This design was run with a modified .lib file in place of the original IHP SG13G2 PDK's. Gate delays, capacitances and power were changed (see the excerpt below), so these are not the results of the original IHP SG13G2. The PDK's .lef, .gds and wire RC files are unchanged.

$ cat config.mk
export PLATFORM = ihp-sg13g2
export DESIGN_NAME = alu_result_stage
export DESIGN_NICKNAME = d
export VERILOG_FILES = /design/src/rtl/alu_stage_pkg.sv /design/src/rtl/alu_result_stage_skid_buffer_2.sv /design/src/rtl/alu_result_stage.sv
export SDC_FILE = /design/constraint.sdc
export NUM_CORES = 1
export LEC_CHECK = 0
export CAP_MARGIN = 10
export CORE_AREA = 20 20 83 86
export CTS_BUF_LIST = sg13g2_buf_4 sg13g2_buf_8
export DETAILED_ROUTE_END_ITERATION = 8
export DIE_AREA = 0 0 103 106
export DONT_BUFFER_PORTS = 1
export LIB_FILES = /design/modified/sg13g2_stdcell_typ_1p20V_25C.lib
export PLACE_DENSITY = 0.71
export SKIP_CTS_REPAIR_TIMING = 1
export SYNTH_ARGS = -nofsm -noshare
export SYNTH_HDL_FRONTEND = slang
export SYNTH_SLANG_ARGS = --single-unit
$ cat constraint.sdc
create_clock -name clk -period 1.7 [get_ports clk]
set_clock_uncertainty 0.1 [all_clocks]
set_input_delay 0.17 -clock clk [delete_from_list [all_inputs] [get_ports clk]]
set_output_delay 0.17 -clock clk [all_outputs]
set_load 0.02 [all_outputs]
$ cat src/rtl/alu_stage_pkg.sv
// Shared definitions for the ALU result stage: op-code width, the highest
// op code the result mux decodes, and the skid-buffer occupancy states.
package alu_stage_pkg;

  localparam int OP_W = 4;

  // Highest op code with a decoded mux input; anything above selects the
  // mux default input.
  localparam logic [OP_W-1:0] OP_MAX = 4'd10;

  typedef enum logic [1:0] {
    EMPTY,
    ONE,
    TWO
  } occ_t;

  // Op codes beyond OP_MAX make the mux fall through to its default input.
  function automatic logic op_is_illegal(input logic [OP_W-1:0] op);
    return (op > OP_MAX);
  endfunction

  // The result entry {data, op, zero, neg, illegal} depends on the data
  // width N, so it is declared as a packed struct inside alu_result_stage
  // where N is known; the buffer below only sees it as a flat vector.

endpackage

$ cat src/rtl/alu_result_stage_skid_buffer_2.sv
// Generic 2-entry valid/ready skid buffer. Entries are opaque W-bit
// vectors. in_ready depends only on the registered occupancy, so there is
// no combinational path from out_ready back to in_ready.
module skid_buffer_2
  import alu_stage_pkg::*;
#(
  parameter int W = 8
) (
  input  logic         clk,
  input  logic         rst_n,
  input  logic         in_valid,
  output logic         in_ready,
  input  logic [W-1:0] in_data,
  output logic         out_valid,
  input  logic         out_ready,
  output logic [W-1:0] out_data
);

  occ_t         state_reg, state_next;
  logic [W-1:0] head_reg, head_next;
  logic [W-1:0] tail_reg, tail_next;
  logic         push, pop;

  assign in_ready  = (state_reg != TWO);
  assign out_valid = (state_reg != EMPTY);
  assign out_data  = head_reg;
  assign push      = in_valid && in_ready;
  assign pop       = out_valid && out_ready;

  // Occupancy and entry registers; reset drops every held entry at once.
  always_ff @(posedge clk or negedge rst_n) begin
    if (!rst_n) begin
      state_reg <= EMPTY;
      head_reg  <= '0;
      tail_reg  <= '0;
    end else begin
      state_reg <= state_next;
      head_reg  <= head_next;
      tail_reg  <= tail_next;
    end
  end

  // Next occupancy and entry movement; the head is always the oldest entry.
  always_comb begin
    state_next = state_reg;
    head_next  = head_reg;
    tail_next  = tail_reg;
    case (state_reg)
      EMPTY: begin
        if (push) begin
          head_next  = in_data;
          state_next = ONE;
        end
      end
      ONE: begin
        if (push && pop) begin
          head_next = in_data;
        end else if (push) begin
          tail_next  = in_data;
          state_next = TWO;
        end else if (pop) begin
          state_next = EMPTY;
        end
      end
      TWO: begin
        // in_ready is low here, so only a pop can happen.
        if (pop) begin
          head_next  = tail_reg;
          state_next = ONE;
        end
      end
      default: begin
        state_next = EMPTY;
      end
    endcase
  end

endmodule

$ cat src/rtl/alu_result_stage.sv
// Registered result stage behind the 11-input result mux. Drives the mux
// select straight from the incoming op code, tags the returned result with
// zero/negative/illegal flags and queues it in a 2-entry skid buffer.
// Optional feature macro: ALU_RESULT_PARITY_EN adds out_parity and a
// saturating count of popped illegal-op results (parity_err_cnt).
module alu_result_stage
  import alu_stage_pkg::*;
#(
  parameter int N = 5
) (
  input  logic            clk,
  input  logic            rst_n,
  input  logic            in_valid,
  output logic            in_ready,
  input  logic [OP_W-1:0] in_op,
  output logic [OP_W-1:0] mux_sel,
  input  logic [N-1:0]    mux_out,
  output logic            out_valid,
  input  logic            out_ready,
  output logic [N-1:0]    out_data,
  output logic [OP_W-1:0] out_op,
  output logic            out_zero,
  output logic            out_neg,
  output logic            out_illegal
`ifdef ALU_RESULT_PARITY_EN
  ,
  output logic            out_parity,
  output logic [7:0]      parity_err_cnt
`endif
);

  typedef struct packed {
    logic [N-1:0]    data;
    logic [OP_W-1:0] op;
    logic            zero;
    logic            neg;
    logic            illegal;
`ifdef ALU_RESULT_PARITY_EN
    logic            parity;
`endif
  } result_entry_t;

  result_entry_t cap_entry;
  result_entry_t head_entry;

  // The mux select is a pure wire copy of the op code: zero added latency.
  assign mux_sel = in_op;

  // Flags are derived from the mux result at capture so the head registers
  // feed the outputs directly.
  always_comb begin
    cap_entry.data    = mux_out;
    cap_entry.op      = in_op;
    cap_entry.zero    = (mux_out == '0);
    cap_entry.neg     = mux_out[N-1];
    cap_entry.illegal = op_is_illegal(in_op);
`ifdef ALU_RESULT_PARITY_EN
    cap_entry.parity  = ^mux_out;
`endif
  end

  skid_buffer_2 #(
    .W($bits(result_entry_t))
  ) u_buf (
    .clk      (clk),
    .rst_n    (rst_n),
    .in_valid (in_valid),
    .in_ready (in_ready),
    .in_data  (cap_entry),
    .out_valid(out_valid),
    .out_ready(out_ready),
    .out_data (head_entry)
  );

  assign out_data    = head_entry.data;
  assign out_op      = head_entry.op;
  assign out_zero    = head_entry.zero;
  assign out_neg     = head_entry.neg;
  assign out_illegal = head_entry.illegal;

`ifdef ALU_RESULT_PARITY_EN
  logic [7:0] err_cnt_reg;

  assign out_parity     = head_entry.parity;
  assign parity_err_cnt = err_cnt_reg;

  // Count results from undecoded ops as they leave, saturating at 255.
  always_ff @(posedge clk or negedge rst_n) begin
    if (!rst_n) begin
      err_cnt_reg <= 8'd0;
    end else if (out_valid && out_ready && head_entry.illegal && (err_cnt_reg != 8'hFF)) begin
      err_cnt_reg <= err_cnt_reg + 8'd1;
    end
  end
`endif

endmodule
$ cat ihp-sg13g2_excerpts/config.mk
# From ihp-sg13g2/config.mk (excerpt)
# A value set with ?= is a default, which the design's own settings replace.
export DONT_USE_CELLS += \
sg13g2_lgcp_1 \
sg13g2_sighold \
sg13g2_slgcp_1 \
sg13g2_dfrbp_2
export MIN_ROUTING_LAYER    ?= Metal2
export MAX_ROUTING_LAYER    ?= Metal5
$ cat ihp-sg13g2_excerpts/tech.lef
# From ihp-sg13g2/lef/sg13g2_tech.lef (excerpt)
LAYER Metal1
  TYPE ROUTING ;
  DIRECTION HORIZONTAL ;
  PITCH 0.42 ;
  WIDTH 0.16 ;
END Metal1
LAYER Metal2
  TYPE ROUTING ;
  DIRECTION VERTICAL ;
  PITCH 0.48 ;
  WIDTH 0.20 ;
END Metal2
LAYER Metal3
  TYPE ROUTING ;
  DIRECTION HORIZONTAL ;
  PITCH 0.42 ;
  WIDTH 0.20 ;
END Metal3
LAYER Metal4
  TYPE ROUTING ;
  DIRECTION VERTICAL ;
  PITCH 0.48 ;
  WIDTH 0.20 ;
END Metal4
LAYER Metal5
  TYPE ROUTING ;
  DIRECTION HORIZONTAL ;
  PITCH 0.42 ;
  WIDTH 0.20 ;
END Metal5
# From ihp-sg13g2/lef/sg13g2_stdcell.lef (excerpt)
SITE CoreSite
  CLASS CORE ;
  SIZE 0.48 BY 3.78 ;
END CoreSite
$ cat ihp-sg13g2_excerpts/setRC.tcl
# From ihp-sg13g2/setRC.tcl (excerpt)
# Resistance in kohm and capacitance in pF, per um of wire. Final timing uses extracted values instead.
set_layer_rc -layer Metal2 -resistance 2.53519E-03 -capacitance 1.69121E-04
set_layer_rc -layer Metal3 -resistance 1.54329E-03 -capacitance 1.82832E-04
set_layer_rc -layer Metal4 -resistance 6.31424E-04 -capacitance 1.66454E-04
set_layer_rc -layer Metal5 -resistance 6.84051E-04 -capacitance 8.57431E-05
set_wire_rc -signal -resistance 2.07259E-03 -capacitance 1.73072E-04
set_wire_rc -clock -resistance 2.48603E-03 -capacitance 1.44812E-04
$ cat ihp-sg13g2_excerpts/modified/cells.lib
/* Modified .lib (not the original IHP SG13G2 values) */
/* Excerpt of the modified library that the flow read. It holds, for a selection of cell families,
   the type with the most instances after synthesis. Some cells of the worst setup path after
   synthesis are included. Some of that path's arcs have their delay table, with only the index
   points near the path's slews and loads. Of an arc's conditions, only those that set its delay on
   the path are kept. The other tables are samples, cut to their first index points. Other cells,
   attributes and tables are omitted. */
/* /design/modified/sg13g2_stdcell_typ_1p20V_25C.lib (modified) */
library (sg13g2_stdcell_typ_1p20V_25C) {
  delay_model : table_lookup;
  capacitive_load_unit (1,pf);
  leakage_power_unit : "1pW";
  time_unit : "1ns";
  voltage_unit : "1V";
  nom_voltage : 1.2;
  power_lut_template (POWER_7x7ds1) {
    variable_1 : input_transition_time;
    variable_2 : total_output_net_capacitance;
  }
  lu_table_template (TIMING_DELAY_7x7ds1) {
    variable_1 : input_net_transition;
    variable_2 : total_output_net_capacitance;
  }
  power_lut_template (passive_POWER_7x1ds1) {
    variable_1 : input_transition_time;
  }
  cell (sg13g2_a21o_1) {
    area : 12.7008;
    pin (X) {
      direction : "output";
      function : "((A1*A2)+B1)";
      timing () {
        related_pin : "A1";
        timing_sense : positive_unate;
        timing_type : combinational;
        when : "!B1";
        cell_fall (TIMING_DELAY_7x7ds1) {
          index_1 ("0.0186, 0.0966");
          index_2 ("0.001, 0.0234");
          values ( \
            "0.127003, 0.214825", \
            "0.168241, 0.256997" \
          );
        }
      }
    }
    pin (A1) {
      direction : "input";
      capacitance : 0.002473;
    }
    pin (A2) {
      direction : "input";
      capacitance : 0.00255468;
    }
    pin (B1) {
      direction : "input";
      capacitance : 0.00239478;
    }
  }
  cell (sg13g2_a21oi_1) {
    area : 9.072;
    cell_leakage_power : 108.753;
    pin (Y) {
      direction : "output";
      function : "!((A1*A2)+B1)";
    }
    pin (A1) {
      direction : "input";
      capacitance : 0.00274267;
    }
    pin (A2) {
      direction : "input";
      capacitance : 0.00277504;
    }
    pin (B1) {
      direction : "input";
      capacitance : 0.00261924;
    }
  }
  cell (sg13g2_and2_1) {
    area : 9.072;
    cell_leakage_power : 114.216;
    pin (X) {
      direction : "output";
      function : "(A*B)";
      timing () {
        related_pin : "A";
        timing_sense : positive_unate;
        timing_type : combinational;
        cell_rise (TIMING_DELAY_7x7ds1) {
          index_1 ("0.0186, 0.0966");
          index_2 ("0.001, 0.0234");
          values ( \
            "0.0868497, 0.176957", \
            "0.129018, 0.220401" \
          );
        }
      }
    }
    pin (A) {
      direction : "input";
      capacitance : 0.00254256;
    }
    pin (B) {
      direction : "input";
      capacitance : 0.00253612;
    }
  }
  cell (sg13g2_buf_1) {
    area : 7.2576;
    cell_leakage_power : 132.38;
    pin (X) {
      direction : "output";
      function : "A";
      internal_power () {
        related_pin : "A";
        rise_power (POWER_7x7ds1) {
          index_1 ("0.0186, 0.0966, 0.174");
          index_2 ("0.001, 0.0234");
          values ( \
            "0.00525727, 0.00563447", \
            "0.00500761, 0.00531678", \
            "0.00504256, 0.00526936" \
          );
        }
      }
    }
    pin (A) {
      direction : "input";
      capacitance : 0.00196915;
    }
  }
  cell (sg13g2_buf_8) {
    area : 23.5872;
    pin (X) {
      direction : "output";
      function : "A";
      timing () {
        related_pin : "A";
        timing_sense : positive_unate;
        timing_type : combinational;
        cell_rise (TIMING_DELAY_7x7ds1) {
          index_1 ("0.0186, 0.0966, 0.174");
          index_2 ("0.001, 0.1872");
          values ( \
            "0.0810121, 0.186631", \
            "0.135834, 0.243158", \
            "0.1715, 0.281671" \
          );
        }
      }
    }
    pin (A) {
      direction : "input";
      capacitance : 0.00745223;
    }
  }
  cell (sg13g2_dfrbpq_1) {
    area : 48.9888;
    cell_leakage_power : 469.675;
    pin (Q) {
      direction : "output";
      function : "IQ";
      timing () {
        related_pin : "CLK";
        timing_sense : non_unate;
        timing_type : rising_edge;
        cell_fall (TIMING_DELAY_7x7ds1) {
          index_1 ("0.0186, 0.0966");
          index_2 ("0.001, 0.0234");
          values ( \
            "0.175885, 0.238395", \
            "0.218759, 0.281412" \
          );
        }
      }
    }
    pin (CLK) {
      direction : "input";
      capacitance : 0.00288047;
      internal_power () {
        rise_power (passive_POWER_7x1ds1) {
          index_1 ("0.0186, 0.0966");
          values ( \
            "0.012041, 0.0116199" \
          );
        }
      }
    }
    pin (D) {
      direction : "input";
      capacitance : 0.0014764;
    }
    pin (RESET_B) {
      direction : "input";
      capacitance : 0.00529013;
    }
    ff (IQ,IQN) {
      clear : "RESET_B'";
      clocked_on : "CLK";
      next_state : "D";
    }
  }
  cell (sg13g2_inv_1) {
    area : 5.4432;
    cell_leakage_power : 57.3329;
    pin (Y) {
      direction : "output";
      function : "!(A)";
      timing () {
        related_pin : "A";
        timing_sense : negative_unate;
        timing_type : combinational;
        cell_rise (TIMING_DELAY_7x7ds1) {
          index_1 ("0.0186, 0.0966");
          index_2 ("0.001, 0.0234, 0.039");
          values ( \
            "0.031464, 0.129892, 0.19605", \
            "0.0609451, 0.19489, 0.263683" \
          );
        }
      }
    }
    pin (A) {
      direction : "input";
      capacitance : 0.00243733;
    }
  }
  cell (sg13g2_mux2_1) {
    area : 18.144;
    cell_leakage_power : 396.606;
    pin (X) {
      direction : "output";
      function : "(!S*A0)+(S*A1)";
      timing () {
        related_pin : "S";
        timing_sense : negative_unate;
        timing_type : combinational;
        when : "(A0 * !A1)";
        cell_fall (TIMING_DELAY_7x7ds1) {
          index_1 ("0.0186, 0.0966, 0.174");
          index_2 ("0.001, 0.0234, 0.039");
          values ( \
            "0.160784, 0.237433, 0.279341", \
            "0.199511, 0.276077, 0.318125", \
            "0.224189, 0.300617, 0.342839" \
          );
        }
      }
      internal_power () {
        related_pin : "S";
        rise_power (POWER_7x7ds1) {
          index_1 ("0.0186, 0.0966");
          index_2 ("0.001, 0.0234, 0.039");
          values ( \
            "0.00762449, 0.00794419, 0.00796729", \
            "0.00754776, 0.00785125, 0.00790031" \
          );
        }
      }
    }
    pin (A0) {
      direction : "input";
      capacitance : 0.00241908;
    }
    pin (A1) {
      direction : "input";
      capacitance : 0.00250961;
    }
    pin (S) {
      direction : "input";
      capacitance : 0.00439377;
    }
  }
  cell (sg13g2_nand2b_2) {
    area : 14.5152;
    cell_leakage_power : 276.547;
    pin (Y) {
      direction : "output";
      function : "!(!A_N*B)";
      timing () {
        related_pin : "A_N";
        timing_sense : positive_unate;
        timing_type : combinational;
        cell_fall (TIMING_DELAY_7x7ds1) {
          index_1 ("0.0186, 0.0966");
          index_2 ("0.001, 0.0468, 0.078");
          values ( \
            "0.12211, 0.272938, 0.369712", \
            "0.177461, 0.328615, 0.425514" \
          );
        }
      }
    }
    pin (A_N) {
      direction : "input";
      capacitance : 0.00244164;
    }
    pin (B) {
      direction : "input";
      capacitance : 0.00623338;
    }
  }
  cell (sg13g2_nor2b_1) {
    area : 9.072;
    cell_leakage_power : 156.31;
    pin (Y) {
      direction : "output";
      function : "!(A+!B_N)";
      timing () {
        related_pin : "A";
        timing_sense : negative_unate;
        timing_type : combinational;
        cell_rise (TIMING_DELAY_7x7ds1) {
          index_1 ("0.0186, 0.0966");
          index_2 ("0.001, 0.0234, 0.039");
          values ( \
            "0.0399139, 0.189939, 0.291829", \
            "0.0658271, 0.229797, 0.331817" \
          );
        }
      }
    }
    pin (A) {
      direction : "input";
      capacitance : 0.00304042;
    }
    pin (B_N) {
      direction : "input";
      capacitance : 0.00235657;
    }
  }
  cell (sg13g2_o21ai_1) {
    area : 9.072;
    cell_leakage_power : 165.898;
    pin (Y) {
      direction : "output";
      function : "!((A1+A2)*B1)";
      timing () {
        related_pin : "B1";
        timing_sense : negative_unate;
        timing_type : combinational;
        when : "(!A1 * A2)";
        cell_rise (TIMING_DELAY_7x7ds1) {
          index_1 ("0.0186, 0.0966");
          index_2 ("0.001, 0.0234, 0.039");
          values ( \
            "0.0269976, 0.106979, 0.160836", \
            "0.0514918, 0.151674, 0.206701" \
          );
        }
      }
    }
    pin (A1) {
      direction : "input";
      capacitance : 0.0028321;
    }
    pin (A2) {
      direction : "input";
      capacitance : 0.0028061;
    }
    pin (B1) {
      direction : "input";
      capacitance : 0.00269609;
    }
  }
  cell (sg13g2_or2_2) {
    area : 10.8864;
    cell_leakage_power : 158.032;
    pin (X) {
      direction : "output";
      function : "(A+B)";
      timing () {
        related_pin : "A";
        timing_sense : positive_unate;
        timing_type : combinational;
        cell_rise (TIMING_DELAY_7x7ds1) {
          index_1 ("0.0186, 0.0966, 0.174");
          index_2 ("0.001, 0.0468");
          values ( \
            "0.0745667, 0.154769", \
            "0.121097, 0.20216", \
            "0.152882, 0.236346" \
          );
        }
      }
    }
    pin (A) {
      direction : "input";
      capacitance : 0.00243153;
    }
    pin (B) {
      direction : "input";
      capacitance : 0.00226079;
    }
  }
}
(results with the modified .lib)
Word-level counts from Yosys, hierarchy flattened
Cells that the tools add are included.
Widths: inputs -> output; s select.
{ "classes": {"order_cmp": 1, "n_eq_ne": 8, "muxes": 10, "bitwise_logic": 1, "n_reduce_logical": 10} }
{ "ops": {"columns": ["op", "count"], "rows": [
  ["$mux 12", 3],
  ["$pmux 12 s3", 1],
  ["$mux 2", 5],
  ["$reduce_and 4->1", 2],
  ["$ne 2x1->1 const B", 3],
  ["$pmux 2 s3", 1],
  ["$logic_not 5->1", 1],
  ["$gt 4x4->1 const B", 1],
  ["$ne 2x2->1 const B", 2],
  ["$logic_and 1x1->1", 3],
  ["$ne 3x1->1 const B", 1],
  ["$reduce_and 3->1", 1],
  ["$reduce_bool 3->1", 1],
  ["$eq 2x1->1 const B", 1],
  ["$eq 2x2->1 const B", 1],
  ["$logic_not 2->1", 1],
  ["$reduce_bool 2->1", 1],
  ["$not 1->1", 1]
]} }
{ "word_totals": {"regBits": 26, "elab_cells": 33} }

Logic depth before layout (Yosys ltp)
{ "logic_depth": {"word_depth": 6, "ltp_mapped": 5, "depth_no_buf": 4} }

Hierarchy
Synthesis repeated with hierarchy kept, for this count alone.
{ "hier_totals": {"cells_unflattened": 87, "hier_area_um2": 2217.2} }
{ "by_module_without_submodules": {"columns": ["mod", "n_inst", "cells_per_inst", "area_per_inst_um2", "seq_area_each_um2"], "rows": [
  ["skid_buffer_2", 1, 79, 2139.1, 1273.7],
  ["alu_result_stage", 1, 8, 78.0, 0.0]
]} }

Worst setup path before layout
Ideal clock, no wire load.
{ "synth_timing": {"kind": "reg-to-reg", "from": "register u_buf.state_reg[1]", "to": "register u_buf.head_reg[1] (netlist: u_buf.out_data[1])", "setup_ns": 0.142, "t_arrival_ns": 1.023, "t_required_ns": 1.458, "path_slack_ns": 0.435, "stages_incl_launch_ff": 6, "path_buffers": 1, "cell_sequence": "dfrbpq_1 > nand2b_2 > a21o_1 > o21ai_1 > buf_8 > mux2_1"} }
{ "synth_between": {"elab_chain_len": 5, "elab_cells_between_ends": 14, "classes_between": "6 x eq/ne; 1 x mux; 7 x reduce/logical"} }
{ "synth_lines": {"columns": ["item", "line", "text"], "rows": [
  ["start, declared", "alu_result_stage_skid_buffer_2.sv:19", "occ_t state_reg, state_next;"],
  ["start signal, assigned", "alu_result_stage_skid_buffer_2.sv:37", "state_reg <= state_next;"],
  ["$ne 2x2->1 / $reduce_bool 2->1 (equally long branches)", "alu_result_stage_skid_buffer_2.sv:24, alu_result_stage_skid_buffer_2.sv:25", null],
  ["$logic_and 1x1->1 (on tied branches)", "alu_result_stage_skid_buffer_2.sv:27, alu_result_stage_skid_buffer_2.sv:28", null],
  ["$logic_and 1x1->1", "alu_result_stage_skid_buffer_2.sv:56", "if (push && pop) begin"],
  ["$ne 2x1->1 (no line)", null, null],
  ["$reduce_and 4->1 (no line)", null, null],
  ["end signal, assigned", "alu_result_stage_skid_buffer_2.sv:38", "head_reg <= head_next;"],
  ["end, declared", "alu_result_stage_skid_buffer_2.sv:20", "logic [W-1:0] head_reg, head_next;"]
]} }
Several ways; a longest one is shown, not always the timed one.
A chain may end at the register's enable or synchronous reset.

Cells and area after synthesis, for the excerpt's cell types
{ "synth_cell_usage": {"columns": ["cell", "count", "area_um2"], "rows": [
  ["mux2_1", 32, 580.6],
  ["dfrbpq_1", 24, 1175.7],
  ["buf_1", 5, 36.3],
  ["o21ai_1", 3, 27.2],
  ["a21oi_1", 2, 18.1],
  ["nor2b_1", 2, 18.1],
  ["inv_1", 2, 10.9],
  ["buf_8", 1, 23.6],
  ["nand2b_2", 1, 14.5],
  ["a21o_1", 1, 12.7],
  ["or2_2", 1, 10.9],
  ["and2_1", 1, 9.1],
  ["types not in the excerpt (8)", 9, 96.2],
  ["all cells", 84, 2033.9]
]} }

Cell delays on the worst setup path before layout
Ideal clock, no wire load.
{ "synth_launch": {"kind": "reg-to-reg", "launch_clk_at_ns": 0.0000} }
{ "synth_arcs": {"columns": ["cell", "arc", "edges", "in_slew_ns", "load_cap_pF", "cell_delay_ns", "t_out_ns"], "rows": [
  ["dfrbpq_1", "CLK to Q", "rise to fall", 0.0000, 0.0166, 0.2092, 0.2092],
  ["nand2b_2", "A_N to Y", "fall to fall", 0.0675, 0.0110, 0.1897, 0.3989],
  ["a21o_1", "A1 to X", "fall to fall", 0.0706, 0.0052, 0.1712, 0.5701],
  ["o21ai_1", "B1 to Y", "fall to rise", 0.0473, 0.0120, 0.0790, 0.6491],
  ["buf_8", "A to X", "rise to rise", 0.1616, 0.0443, 0.1913, 0.8404],
  ["mux2_1", "S to X", "rise to fall", 0.0600, 0.0015, 0.1830, 1.0234]
]} }
{ "synth_path_end": {"t_arrival_ns": 1.0234, "t_required_ns": 1.4585, "path_slack_ns": 0.4351} }

(results with the modified .lib)
==> flow_summary.ini <==
[outcome]
status = finished with violations
violations = fanout limit

[timing]
fin_crit_sh_pct = 91.1
drv_fanout = 1
tightestPinTransition_ps = 955
finalMaxSlewViolations = 0
rsz0062_at_grt = false
timing.hold.ws_ps = 34.3
hold_viol = 0
max_slew_margin_pct = 61.9
tns_ps = 0
max_freq_ghz = 0.646
setup_violations = 0
period_needed_ps = 1550

[critical_path]
max_stage_delay_ps = 1160
crit_arrival_ps = 1330
cp_num_buf_inv = 1
crit_fanout = 24
crit_slowest_cell = dlygate4sd3_1
worstPathCellList = dlygate4sd3_1
critical-path-top-delay-family = buffers and inverters
path_class = input port to asynchronous set/reset pin
end_kind = asynchronous set/reset pin
startpoint_type = input port
worstPathRequired_ps = 1480

[finish]
drive_gt1_share_pct = 10.1
num_antenna_cells = 0
nets = 114
area_growth_pct = 11.3
fin_cells = 99
final_util_pct = 60.0

[clock_tree]
root_buffer = buf_4
htree_levels = 2
cts_tree = done
path_clk_slew_ps = 60
cts_buffer_depth = 2
insertion_delay_ps = 280
cts_buffers = 5
clock_sinks = 24

[drt]
viasPerCell = 6.61
drc = 0
via_count = 654
drt_first_pass_iters = 4
antenna_left = 0
wl_per_cell_um = 31.8
drt_iter0_markers = 18
wl_metal4_um = 25
wl_metal2_mm = 1.57
route.metal3.wl_mm = 1.54
wl_mm = 3.14

[floorplanning]
die_h_um = 106
die_width_um = 103
coreArea_mm2 = 0.00377
dieArea_mm2 = 0.0109
initial_core_util_pct = 53.9
pin_count = 31
num_rows = 16
taps = 0

[synth]
yosysSeqAreaShare_pct = 57.8
yosysWarnings = 1
ys_seq_elements = 24
syn_inst = 84
syn_avg_cell_area_um2 = 24.2
netlist_area_mm2 = 0.00203
yosysUniqueCellTypes = 20
synthesis.nets = 97

[grt]
track_usage_pct = 4.25
overflow = 0
grt_pass1_wl_mm = 4.71
grt_pass1_vias = 662
grt_max_degree = 25
antenna_found_initial = 0

[place]
place.gp.congestion = 0.488
placed_cells = 82
hpwl_mm = 2.31
port_buffers = 0

[power]
fin_total_pwr_mw = 1.59
leakagePower_nw = 149
ir_drop_uv = 4620
power_density_mw_per_mm2 = 704

[worst_hold_path]
hp-class = input port to flop

[run]
max_cap_violations = 0
report_power, final:
group | internal [mW] | switching [mW]
logic | 0.125 | 0.0667
registers | 1.08 | 0.113
clock network | 0.0993 | 0.111
routing by layer:
metal   track usage, %  vias to the layer above  part of all wire [%]
Metal1               -                      339                     -
Metal5               0                        -                     0
Metal2            10.4                      309                    50
Metal4               0                        0                  0.80
Metal3            7.04                        6                    49
Yosys cell counts:
cell type,n,share of area (%)
mux2_1,32,29
dfrbpq_1,24,58
buf_1,5,1.8
o21ai_1,3,1.3
a21oi_1,2,0.89
inv_1,2,0.54
nor2_1,2,0.71
nor2b_1,2,0.89
a21o_1,1,0.62
and2_1,1,0.45
buf_2,1,0.45
buf_4,1,0.71
buf_8,1,1.2
mux2_2,1,0.98
nand2_1,1,0.36
nand2_2,1,0.54
nand2b_1,1,0.45
nand2b_2,1,0.71
nor4_1,1,0.54
or2_2,1,0.54
logic make-up after synthesis:
kind of cell    Yosys count  share of synthesized area [%]
simple gates             11                           5.17
compound gates            6                           2.85
buf+inv                  10                           4.64
mux                      33                           29.5
flops                    24                           57.8
path summary, 6_finish.rpt:
check	from	cells after the start	slack, ps	endpoint
min in group asynchronous	rst_n	1	1310	u_buf.state_reg[1]
hold reg to reg	u_buf.tail_reg[5]	1	270	u_buf.tail_reg[5]
setup reg to reg	u_buf.state_reg[1]	5	200	u_buf.out_data[3]
max in group clk	u_buf.state_reg[1]	5	200	u_buf.out_data[3]
setup / recovery	rst_n	1	150	u_buf.tail_reg[8]
hold / removal	in_op[3]	2	30	u_buf.tail_reg[0]
worst reg2reg max path: stages, from the launching register on:
cell,delay [ps]
dfrbpq_1,260
nand2b_2,210
a21o_1,180
o21ai_1,130
buf_1,270
mux2_1,220
metrics by stage:
stage,instance area (um^2),setup WS (ps)
CTS,2070,189
floorplan,2030,435
finish,2260,151
global route,2260,66.2
global placement,2000,267
detailed placement,2000,208
layout make-up:
class                      instances  area [um^2]
clock buffer                       5         72.6
timing repair buffer              18          241
fill                             174         1510
sequential                        24         1180
inverter                           2         10.9
multi-input combinational         50          764
layout by cell type (no fill, tap or decap):
master and n:
a21o_1 1, a21oi_1 2, and2_1 1, buf_1 5, buf_2 1, buf_4 5, dfrbpq_1 24, dlygate4sd3_1 12
inv_1 2, mux2_1 32, mux2_2 1, nand2_1 1, nand2_2 1, nand2b_1 1, nand2b_2 1, nor2_1 2
nor2b_1 2, nor4_1 1, o21ai_1 3, or2_2 1
No activity file was read; power rests on OpenSTA's default activity.
